--- config.mk ---
export PLATFORM = ihp-sg13g2
export DESIGN_NAME = alarm_ctrl
export DESIGN_NICKNAME = d
export VERILOG_FILES = /design/src/rtl/alarm_ctrl.sv
export SDC_FILE = /design/constraint.sdc
export NUM_CORES = 1
export LEC_CHECK = 0
export BUFFER_PORTS_ARGS = -buffer_cell sg13g2_buf_2
export CAP_MARGIN = 20
export CORE_MARGIN = 22
export CORE_UTILIZATION = 40
export CTS_CLUSTER_SIZE = 6
export DETAILED_ROUTE_END_ITERATION = 8
export MAX_ROUTING_LAYER = Metal4
export REMOVE_ABC_BUFFERS = 1
export SETUP_SLACK_MARGIN = 0.02
export SYNTH_ARGS = -nofsm -noshare
export SYNTH_HDL_FRONTEND = slang
export SYNTH_SLANG_ARGS = --single-unit
--- constraint.sdc ---
create_clock -name clk_1 -period 3 [get_ports clk_1]
set_clock_uncertainty 0.2 [all_clocks]
set_input_delay 0.9 -clock clk_1 [delete_from_list [all_inputs] [get_ports clk_1]]
set_output_delay 0.9 -clock clk_1 [all_outputs]
set_load 0.01 [all_outputs]
--- src/rtl/alarm_ctrl.sv ---
// Alarm sequencing controller: debounces the arm/snooze/stop keys and runs the
// DISARMED/ARMED/RINGING/SNOOZE machine that drives the buzzer and status outputs.
module alarm_ctrl #(
  parameter int DEB_CYCLES = 16,
  parameter int RING_SEC   = 60,
  parameter int SNOOZE_SEC = 300,
  parameter int MAX_SNOOZE = 3
) (
  input  logic       clk_1,
  input  logic       rst_n,
  input  logic       sec_tick,
  input  logic       match,
  input  logic       key_arm,
  input  logic       key_snooze,
  input  logic       key_stop,
  output logic       armed,
  output logic       ringing,
  output logic       snoozing,
  output logic       buzzer,
  output logic [1:0] snooze_cnt
);

  localparam int DEB_W = (DEB_CYCLES > 2) ? $clog2(DEB_CYCLES) : 1;

  localparam logic [1:0] ST_DISARMED = 2'd0;
  localparam logic [1:0] ST_ARMED    = 2'd1;
  localparam logic [1:0] ST_RINGING  = 2'd2;
  localparam logic [1:0] ST_SNOOZE   = 2'd3;

  // Bit 2 = arm, bit 1 = snooze, bit 0 = stop.
  logic [2:0] key_raw;
  logic [2:0] press;

  assign key_raw = {key_arm, key_snooze, key_stop};

  genvar gi;
  generate
    for (gi = 0; gi < 3; gi++) begin : g_key
      logic             sync1_reg;
      logic             sync2_reg;
      logic             deb_reg;
      logic             deb_d_reg;
      logic             press_reg;
      logic [DEB_W-1:0] cnt_reg;

      // The press pulse is registered so every key path has the same fixed latency.
      always_ff @(posedge clk_1 or negedge rst_n) begin
        if (!rst_n) begin
          sync1_reg <= 1'b0;
          sync2_reg <= 1'b0;
          deb_reg   <= 1'b0;
          deb_d_reg <= 1'b0;
          press_reg <= 1'b0;
          cnt_reg   <= '0;
        end else begin
          sync1_reg <= key_raw[gi];
          sync2_reg <= sync1_reg;
          if (sync2_reg != deb_reg) begin
            if (cnt_reg == DEB_W'(DEB_CYCLES - 1)) begin
              deb_reg <= sync2_reg;
              cnt_reg <= '0;
            end else begin
              cnt_reg <= cnt_reg + DEB_W'(1);
            end
          end else begin
            cnt_reg <= '0;
          end
          deb_d_reg <= deb_reg;
          press_reg <= deb_reg & ~deb_d_reg;
        end
      end

      assign press[gi] = press_reg;
    end
  endgenerate

  logic       arm_p;
  logic       snooze_p;
  logic       stop_p;
  logic       match_rise;
  logic       expiry;

  logic [1:0] state_reg, state_next;
  logic [9:0] timer_reg, timer_next;
  logic       phase_reg, phase_next;
  logic [1:0] cnt_reg, cnt_next;
  logic       match_d_reg;

  assign arm_p      = press[2];
  assign snooze_p   = press[1];
  assign stop_p     = press[0];
  assign match_rise = match & ~match_d_reg;
  assign expiry     = sec_tick && (timer_reg == 10'd1);

  always_comb begin
    state_next = state_reg;
    timer_next = timer_reg;
    phase_next = phase_reg;
    cnt_next   = cnt_reg;

    // Default timing behaviour; any load below overrides it, so a tick on a load is dropped.
    if (sec_tick && (state_reg == ST_RINGING || state_reg == ST_SNOOZE))
      timer_next = timer_reg - 10'd1;
    if (sec_tick && state_reg == ST_RINGING)
      phase_next = ~phase_reg;

    case (state_reg)
      ST_DISARMED: begin
        if (arm_p) begin
          state_next = ST_ARMED;
          cnt_next   = 2'd0;
        end
      end
      ST_ARMED: begin
        if (arm_p) begin
          state_next = ST_DISARMED;
          cnt_next   = 2'd0;
        end else if (match_rise) begin
          state_next = ST_RINGING;
          timer_next = 10'(RING_SEC);
          phase_next = 1'b1;
          cnt_next   = 2'd0;
        end
      end
      ST_RINGING: begin
        if (arm_p) begin
          state_next = ST_DISARMED;
          cnt_next   = 2'd0;
          timer_next = 10'd0;
        end else if (stop_p) begin
          state_next = ST_ARMED;
          cnt_next   = 2'd0;
          timer_next = 10'd0;
        end else if (snooze_p && (cnt_reg < 2'(MAX_SNOOZE))) begin
          state_next = ST_SNOOZE;
          cnt_next   = cnt_reg + 2'd1;
          timer_next = 10'(SNOOZE_SEC);
        end else if (expiry) begin
          state_next = ST_ARMED;
          cnt_next   = 2'd0;
          timer_next = 10'd0;
        end
      end
      ST_SNOOZE: begin
        if (arm_p) begin
          state_next = ST_DISARMED;
          cnt_next   = 2'd0;
          timer_next = 10'd0;
        end else if (stop_p) begin
          state_next = ST_ARMED;
          cnt_next   = 2'd0;
          timer_next = 10'd0;
        end else if (expiry) begin
          state_next = ST_RINGING;
          timer_next = 10'(RING_SEC);
          phase_next = 1'b1;
        end
      end
    endcase
  end

  always_ff @(posedge clk_1 or negedge rst_n) begin
    if (!rst_n) begin
      state_reg   <= ST_DISARMED;
      timer_reg   <= 10'd0;
      phase_reg   <= 1'b0;
      cnt_reg     <= 2'd0;
      match_d_reg <= 1'b0;
    end else begin
      state_reg   <= state_next;
      timer_reg   <= timer_next;
      phase_reg   <= phase_next;
      cnt_reg     <= cnt_next;
      match_d_reg <= match;
    end
  end

  assign armed      = (state_reg != ST_DISARMED);
  assign ringing    = (state_reg == ST_RINGING);
  assign snoozing   = (state_reg == ST_SNOOZE);
  assign buzzer     = ringing & phase_reg;
  assign snooze_cnt = cnt_reg;

endmodule

==> results of run 1 <==
-- metal layers --
layer	part of all wire, %	GRT usage (%)	up-vias	wire length (um)
Metal2	56	9.13	507	2450
Metal5	0	-	-	0
Metal4	0.70	0	0	31
Metal3	44	6.30	5	1920
Metal1	-	-	680	-
-- synth_stat cells, drive strengths merged --
master  instances  area, sq um
xnor2          12          174
mux2            3         54.4
a21oi           4         36.3
xor2            9          131
nor2           16          116
and4            2         29.0
buf             3         32.7
a22oi           2         21.7
inv             3         16.3
nand2          11         79.8
nor2b           7         63.5
nor4            5         65.3
nand3b          6         76.2
nor3            7         63.5
nand4           3         32.7
o21ai          10         90.7
or2             4         36.3
dfrbpq         43         2110
nand3           5         45.4
a221oi          1         14.5
or3             3         38.1
and2            6         54.4
nand2b          4         36.3
-- cell families after synthesis --
family | synth area share, %
multiplexers | 1.59
AO/OA/AOI/OAI | 4.78
XOR/XNOR | 8.93
AND/OR/NAND/NOR | 21.6
buffers and inverters | 1.43
flip-flops | 61.7
-- critical path, delay by kind of cell (launching register included) --
| family | cells | cell delay, ns |
|---|---|---|
| simple gates | 2 | 0.36 |
| flops | 1 | 0.23 |
| buf+inv | 1 | 0.08 |
-- layout make-up --
| cell class | count | area [sq um] | area share, % |
|---|---|---|---|
| sequential | 43 | 2110 | 56.1 |
| multi-input combinational | 120 | 1260 | 33.5 |
| timing repair buffer | 23 | 216 | 5.75 |
| clock buffer | 9 | 131 | 3.48 |
| clock inverter | 5 | 27.2 | 0.725 |
| inverter | 3 | 16.3 | 0.435 |
-- power by group --
| part | internal (mW) | switching (mW) |
|---|---|---|
| sequential | 0.897 | 0.0542 |
| clock | 0.115 | 0.120 |
| combinational | 0.115 | 0.115 |
| total | 1.13 | 0.289 |
-- metrics by stage --
| stage | utilization [%] | cells |
|---|---|---|
| global route | 44.9 | 203 |
| finish | 44.9 | 203 |
| detailed placement | 42.4 | 186 |
| CTS | 44.9 | 203 |
| global placement | 42.4 | 186 |
| floorplan | - | 166 |
-- path summary, 6_finish.rpt --
| check | end | slack (ns) | cells after the start | startpoint |
|---|---|---|---|---|
| setup reg to reg | timer_reg[6] | 1.58 | 6 | state_reg[1] |
| min in group asynchronous | g_key[2].sync1_reg | 0.71 | 1 | rst_n |
| setup / recovery | buzzer | 1.00 | 3 | state_reg[1] |
| max in group asynchronous | g_key[0].cnt_reg[1] | 1.40 | 3 | rst_n |
| hold reg to reg | g_key[1].press_reg | 0.03 | 1 | g_key[1].deb_d_reg |
| hold / removal | g_key[1].press_reg | 0.03 | 1 | g_key[1].deb_d_reg |
-- timing repair --
action / 4_1_cts / 5_1_grt
endpoints found under the hold margin: 3 / 0
setup buffers: 0 / 0
setup endpoints to repair: 0 / 0
hold buffers: 3 / 0
==> results_dict.tcl, run 1 <==
set metrics [dict create \
    max-cap-violations 0 \
    grt_overflow 0 \
    drv_fanout 0 \
    dpl.hpwl_mm 3.17 \
    fillers 499 \
    cts_max_level 3 \
    period_minus_slack_ns 2.00 \
    nNetsFinal 207 \
    diodes 0 \
    whs_ns 0.0282 \
    num_io_pins 13 \
    rows 24 \
    nWellTaps 0 \
    cts.clk_slew.worst_paths_ns 0.04 \
    area_delta_synth_final_pct 9.99 \
    setup_viol 0 \
    wl_per_cell_um 21.7 \
    dr.pass1.iters 5 \
    initial_utilization_pct 40.8 \
    rsz0062_at_grt "no" \
    grt_pass1_wl_mm 7.56 \
    avgSynthCellArea_sq_um 20.2 \
    cp_slowest_stage_delay_ns 0.23 \
    worst_slew_pin_slew_ns 0.385 \
    mostFrequentLayoutCells "43 x dfrbpq_1, 16 x nor2_1, 12 x xnor2_1, 12 x buf_2, 11 x nand2_1" \
    worst-path-max-fanout 6 \
    hold_viol_final 0 \
    drt-initial-drc-count 69 \
    final_common_cell "dfrbpq_1" \
    grt_pass1_vias 1302 \
    routabilityCongestion 0.579 \
    slew-limit-headroom_pct 84.6 \
    max_freq_mhz 500 \
    cts_tree "built" \
    vdd_drop_max_mv 2.11 \
    clk_latency_ns 0.22 \
    avgViaCountPerCell 5.87 \
    placed_area_sq_mm 0.00355 \
    route.vias.total 1192 \
    crit_chain "nor2b_1 > and2_1 > buf_2" \
    hp-class "flip-flop to flip-flop" \
    drive_above_1_share_pct 10.8 \
    clock_sinks 43 \
    status "finished clean" \
    synth-seq-cells 43 \
    track_usage_pct 5.26 \
    core-area_sq_mm 0.00836 \
    die_width_um 136 \
    largest_register_ffs 12 \
    slew_viol_final 0 \
    fin_tns_setup_ns 0 \
    grt_max_degree 9 \
    clockBufferDepth 2 \
    root_buffer "buf_4" \
    ys_types 25 \
    drt-total-wl_mm 4.40 \
    route.detailed.drc 0 \
    total_power_mw 1.42 \
    crit_path_end_kind "output port" \
    cts_buffers 9 \
    slowest_stage "dfrbpq_1" \
    cts-resized-gates 0 \
    leakage_nw 303 \
    ys_seq_area_share_pct 61.7 \
    path_class "flip-flop to output port" \
    die_area_sq_mm 0.0186 \
    antenna_left 0 \
    die_h_um 136 \
    grt_antenna_before_repair 0 \
    period_share_pct 66.6 \
    postLayoutSetupSlackWorst_ns 1.00 \
    final_area_sq_mm 0.00376 \
    yosys_warnings 1 \
    critPathArrivalTime_ns 0.90 \
    required_ns 1.90 \
    cp-start-kind "flip-flop" \
    synth_cells 169 \
    dp_worst_setup_slack_ns 0.999 \
    syn_area_sq_mm 0.00341 \
    power.density_mw_per_mm2 377 \
    io_buffers 12 \
]
Note: power is estimated with default switching activity, not from simulation.
==> run 2, diff against run 1 <==
Clock period 3 ns to 1.9 ns, I/O delays scaled along.
==> results_dict.tcl, run 2 (same netlist as run 1, synthesis figures left out) <==
set metrics [dict create \
    initial_utilization_pct 40.8 \
    drv_fanout 0 \
    antenna_left 0 \
    cts_buffers 9 \
    path_class "flip-flop to output port" \
    crit_path_end_kind "output port" \
    cp_slowest_stage_delay_ns 0.20 \
    clockBufferDepth 2 \
    hold_viol_final 1 \
    max-cap-violations 0 \
    routabilityCongestion 0.581 \
    hp-class "flip-flop to flip-flop" \
    cts.clk_slew.worst_paths_ns 0.04 \
    dr.pass1.iters 4 \
    num_io_pins 13 \
    slew_viol_final 0 \
    period_share_pct 86.7 \
    die_area_sq_mm 0.0186 \
    drive_above_1_share_pct 11.3 \
    wl_per_cell_um 21.2 \
    netSwitchingPower_mw 0.460 \
    cts_max_level 3 \
    status "finished with violations" \
    p_int_mw 1.78 \
    fin_tns_setup_ns 0 \
    cp-start-kind "flip-flop" \
    slew-limit-headroom_pct 87.4 \
    power.density_mw_per_mm2 599 \
    crit_chain "buf_1 > and2_1 > buf_2" \
    drt-total-wl_mm 4.31 \
    clock_sinks 43 \
    setup_viol 0 \
    diodes 0 \
    grt_antenna_before_repair 0 \
    dpl.hpwl_mm 3.22 \
    whs_ns -0.00139 \
    rr_worst_depth 4 \
    largest_register_ffs 12 \
    cts_tree "built" \
    clk_latency_ns 0.22 \
    track_usage_pct 5.03 \
    area_delta_synth_final_pct 9.51 \
    rows 24 \
    violations "hold timing" \
    die_width_um 136 \
    die_h_um 136 \
    rsz0062_at_grt "no" \
    route.detailed.drc 0 \
    grt_pass1_wl_mm 7.21 \
    drt-initial-drc-count 44 \
    vdd_drop_max_mv 3.38 \
    mostFrequentLayoutCells "43 x dfrbpq_1, 16 x nor2_1, 13 x buf_2" \
    max_freq_mhz 607 \
    required_ns 1.13 \
    swShare_pct 20.6 \
    p_seq_share_pct 67.0 \
    final_core_utilization_pct 44.7 \
    postCtsSetupBuffers 0 \
    dp_worst_setup_slack_ns 0.233 \
    grt_max_degree 9 \
    root_buffer "buf_4" \
    p_comb_share_pct 16.4 \
    worst_slew_pin_slew_ns 0.315 \
    postLayoutSetupSlackWorst_ns 0.253 \
    route.vias.total 1215 \
    critPathArrivalTime_ns 0.88 \
    cts.hold.buffers_added 1 \
    leakage_nw 306 \
    hold_depth 0 \
    grt_overflow 0 \
    total_power_mw 2.24 \
    nWellTaps 0 \
    grt_pass1_vias 1308 \
    period_minus_slack_ns 1.65 \
    worst-path-max-fanout 8 \
    core-area_sq_mm 0.00836 \
    io_buffers 12 \
    pwr-share-clk_pct 16.6 \
    final_common_cell "dfrbpq_1" \
    slowest_stage "dfrbpq_1" \
    nNetsFinal 207 \
    cts-resized-gates 0 \
    avgViaCountPerCell 5.99 \
]
## run 2: cell types whose count changed in the layout (fill, tap and decap cells not counted)
cell,delta
dlygate4sd3_1,-2
buf_1,+1
buf_2,+1
## run 2: through the flow
step | area (sq um) | hold slack [ns] | instances
global route | 3740 | 0.00463 | 203
finish | 3740 | -0.00139 | 203
floorplan | 3380 | -0.0164 | 166
detailed placement | 3570 | -0.0138 | 188
global placement | 3570 | -0.0153 | 188
CTS | 3740 | 0.000125 | 203
## run 2: final timing paths
kind	from	end	slack, ns
hold / removal	g_key[2].sync1_reg	g_key[2].sync2_reg	-0.001
min in group asynchronous	rst_n	g_key[0].cnt_reg[0]	0.35
max in group asynchronous	rst_n	g_key[2].cnt_reg[1]	0.81
setup reg to reg	timer_reg[1]	state_reg[1]	0.50
setup / recovery	state_reg[1]	snoozing	0.25
hold reg to reg	g_key[2].sync1_reg	g_key[2].sync2_reg	-0.001
## run 2: power groups by stage
| stage | Clock (mW) | Combinational [mW] | Sequential (mW) |
|---|---|---|---|
| 3_5_place_dp | 0 | 0.365 | 1.52 |
| 6_report | 0.372 | 0.366 | 1.50 |
| 2_1_floorplan | 0 | 0.251 | 1.50 |
| 5_1_grt | 0.420 | 0.410 | 1.51 |
| 4_1_cts | 0.389 | 0.369 | 1.50 |
| 3_3_place_gp | 0 | 0.366 | 1.52 |
## run 2: critical path: cells and delay by family, from the launching register on
family	cells	cell delay, ns
buffers and inverters	2	0.27
flip-flops	1	0.20
AND/OR/NAND/NOR	1	0.18
## run 2: area by class of cell
type / instances / area [sq um]
clock inverters: 5 / 27.2
fillers: 494 / 4620
flip-flops and latches: 43 / 2110
clock buffers: 9 / 131
inverters: 3 / 16.3
repair buffers: 23 / 200
multi-input cells: 120 / 1260
## run 2: routing by layer
layer / vias up / global-route usage, % / wire length [um]
Metal5: - / - / 0
Metal4: 0 / 0 / 20
Metal3: 8 / 6.22 / 2030
Metal2: 525 / 8.45 / 2260
Metal1: 682 / - / -
==> run 3, diff against run 2 <==
Settings changed: CORE_ASPECT_RATIO from default to 0.6, TNS_END_PERCENT from default to 30.
==> results_dict.tcl, run 3 (same netlist as run 1, synthesis figures left out) <==
set metrics [dict create \
    largest_register_ffs 12 \
    io_buffers 12 \
    cts_buffers 9 \
    hold_depth 0 \
    grt_max_degree 9 \
    grt_overflow 0 \
    mostFrequentLayoutCells "43 x dfrbpq_1, 16 x nor2_1, 15 x buf_2" \
    total_power_mw 2.26 \
    initial_utilization_pct 42.2 \
    drt-metal2-wl_mm 2.78 \
    cts_max_level 3 \
    top_layer_used "Metal4" \
    route.detailed.drc 0 \
    wl_per_cell_um 24.5 \
    nWellTaps 0 \
    max-cap-violations 0 \
    dr.pass1.iters 3 \
    grt_pass1_vias 1385 \
    antenna_left 0 \
    cts_tree "built" \
    crit_cells 3 \
    rrSetupSlack_ns 0.49 \
    min_from "g_key[2].sync1_reg" \
    diodes 0 \
    die_width_um 163 \
    clock_sinks 43 \
    worst-path-max-fanout 7 \
    critPathBufInv 1 \
    cp-startpoint "state_reg[0]" \
    final_core_utilization_pct 46.2 \
    drt-initial-drc-count 53 \
    leakage_nw 289 \
    path_class "flip-flop to output port" \
    routabilityCongestion 0.593 \
    required_ns 1.13 \
    core-area_sq_mm 0.00810 \
    critPathArrivalTime_ns 0.88 \
    rows 18 \
    drt-total-wl_mm 4.98 \
    grt_pass1_wl_mm 8.45 \
    dpl.hpwl_mm 3.64 \
    clockBufferDepth 2 \
    track_usage_pct 5.61 \
    cp_slowest_stage_delay_ns 0.23 \
    drv_fanout 0 \
    slew-limit-headroom_pct 88.6 \
    rr_worst_depth 4 \
    status "finished with violations" \
    power.density_mw_per_mm2 604 \
    crit_family "simple AND/OR/NAND/NOR gates" \
    rsz0062_at_grt "no" \
    drive_above_1_share_pct 12.3 \
    r2r-start "timer_reg[1]" \
    die_h_um 116 \
    route.vias.total 1251 \
    vdd_drop_max_mv 4.81 \
    worst_slew_pin_slew_ns 0.287 \
    rr_endpoint "timer_reg[5]" \
    whs_ns -0.00161 \
    period_minus_slack_ns 1.65 \
    hold_viol_final 1 \
    nNetsFinal 207 \
    hp-class "flip-flop to flip-flop" \
    min_to "g_key[2].sync2_reg" \
    fin_tns_setup_ns 0 \
    violations "hold timing" \
    cp-start-kind "flip-flop" \
    dr_wl_metal3_mm 2.19 \
    crit_path_end_kind "output port" \
    period_share_pct 87.0 \
    slew_viol_final 0 \
    setup_viol 0 \
    grt_antenna_before_repair 0 \
    clk_latency_ns 0.23 \
    postCtsSetupBuffers 0 \
    final_common_cell "dfrbpq_1" \
    avgViaCountPerCell 6.16 \
    metal4_length_um 15 \
    die_area_sq_mm 0.0189 \
    slowest_stage "dfrbpq_1" \
    max_freq_mhz 605 \
    area_delta_synth_final_pct 9.62 \
    root_buffer "buf_4" \
    num_io_pins 13 \
    cts.clk_slew.worst_paths_ns 0.05 \
    crit_chain "nor2b_1 > and2_1 > buf_2" \
]
[run 3: final cells by class]
cell class                      instances  area [sq um]
Fill cell                             475          4360
Sequential cell                        43          2110
Multi-Input combinational cell        120          1260
Timing Repair Buffer                   23           203
Clock buffer                            9           131
Clock inverter                          5          27.2
Inverter                                3          16.3
[run 3: per-stage QoR]
stage / cell area (sq um) / setup slack, ns / instances
after floorplan: 3380 / 0.381 / 166
after global placement: 3570 / 0.270 / 188
after detailed placement: 3570 / 0.188 / 188
after CTS: 3740 / 0.228 / 203
after global routing: 3740 / 0.137 / 203
final: 3740 / 0.248 / 203
[run 3: routing by layer]
metal	vias to the layer above	GRT usage, %
Metal1	681	-
Metal2	566	9.82
Metal3	4	6.70
Metal4	0	0
Metal5	-	-
[run 3: where the power goes]
| group | internal, mW | total [mW] | switching (mW) |
|---|---|---|---|
| clock | 0.182 | 0.385 | 0.203 |
| combinational | 0.181 | 0.369 | 0.189 |
| sequential | 1.42 | 1.51 | 0.0923 |
| total | 1.78 | 2.26 | 0.484 |
[run 3: worst max-delay path by stage]
| stage | to |
|---|---|
| after global routing | buzzer |
| after floorplan | timer_reg[8] |
| after global placement | timer_reg[2] |
| final | buzzer |
| after detailed placement | timer_reg[7] |
| after CTS | buzzer |
[run 3: what timing repair did]
item / 4_1_cts / 5_1_grt
hold buffers: 1 / 0
gates resized for setup: 0 / 0
endpoints found under the hold margin: 1 / 0
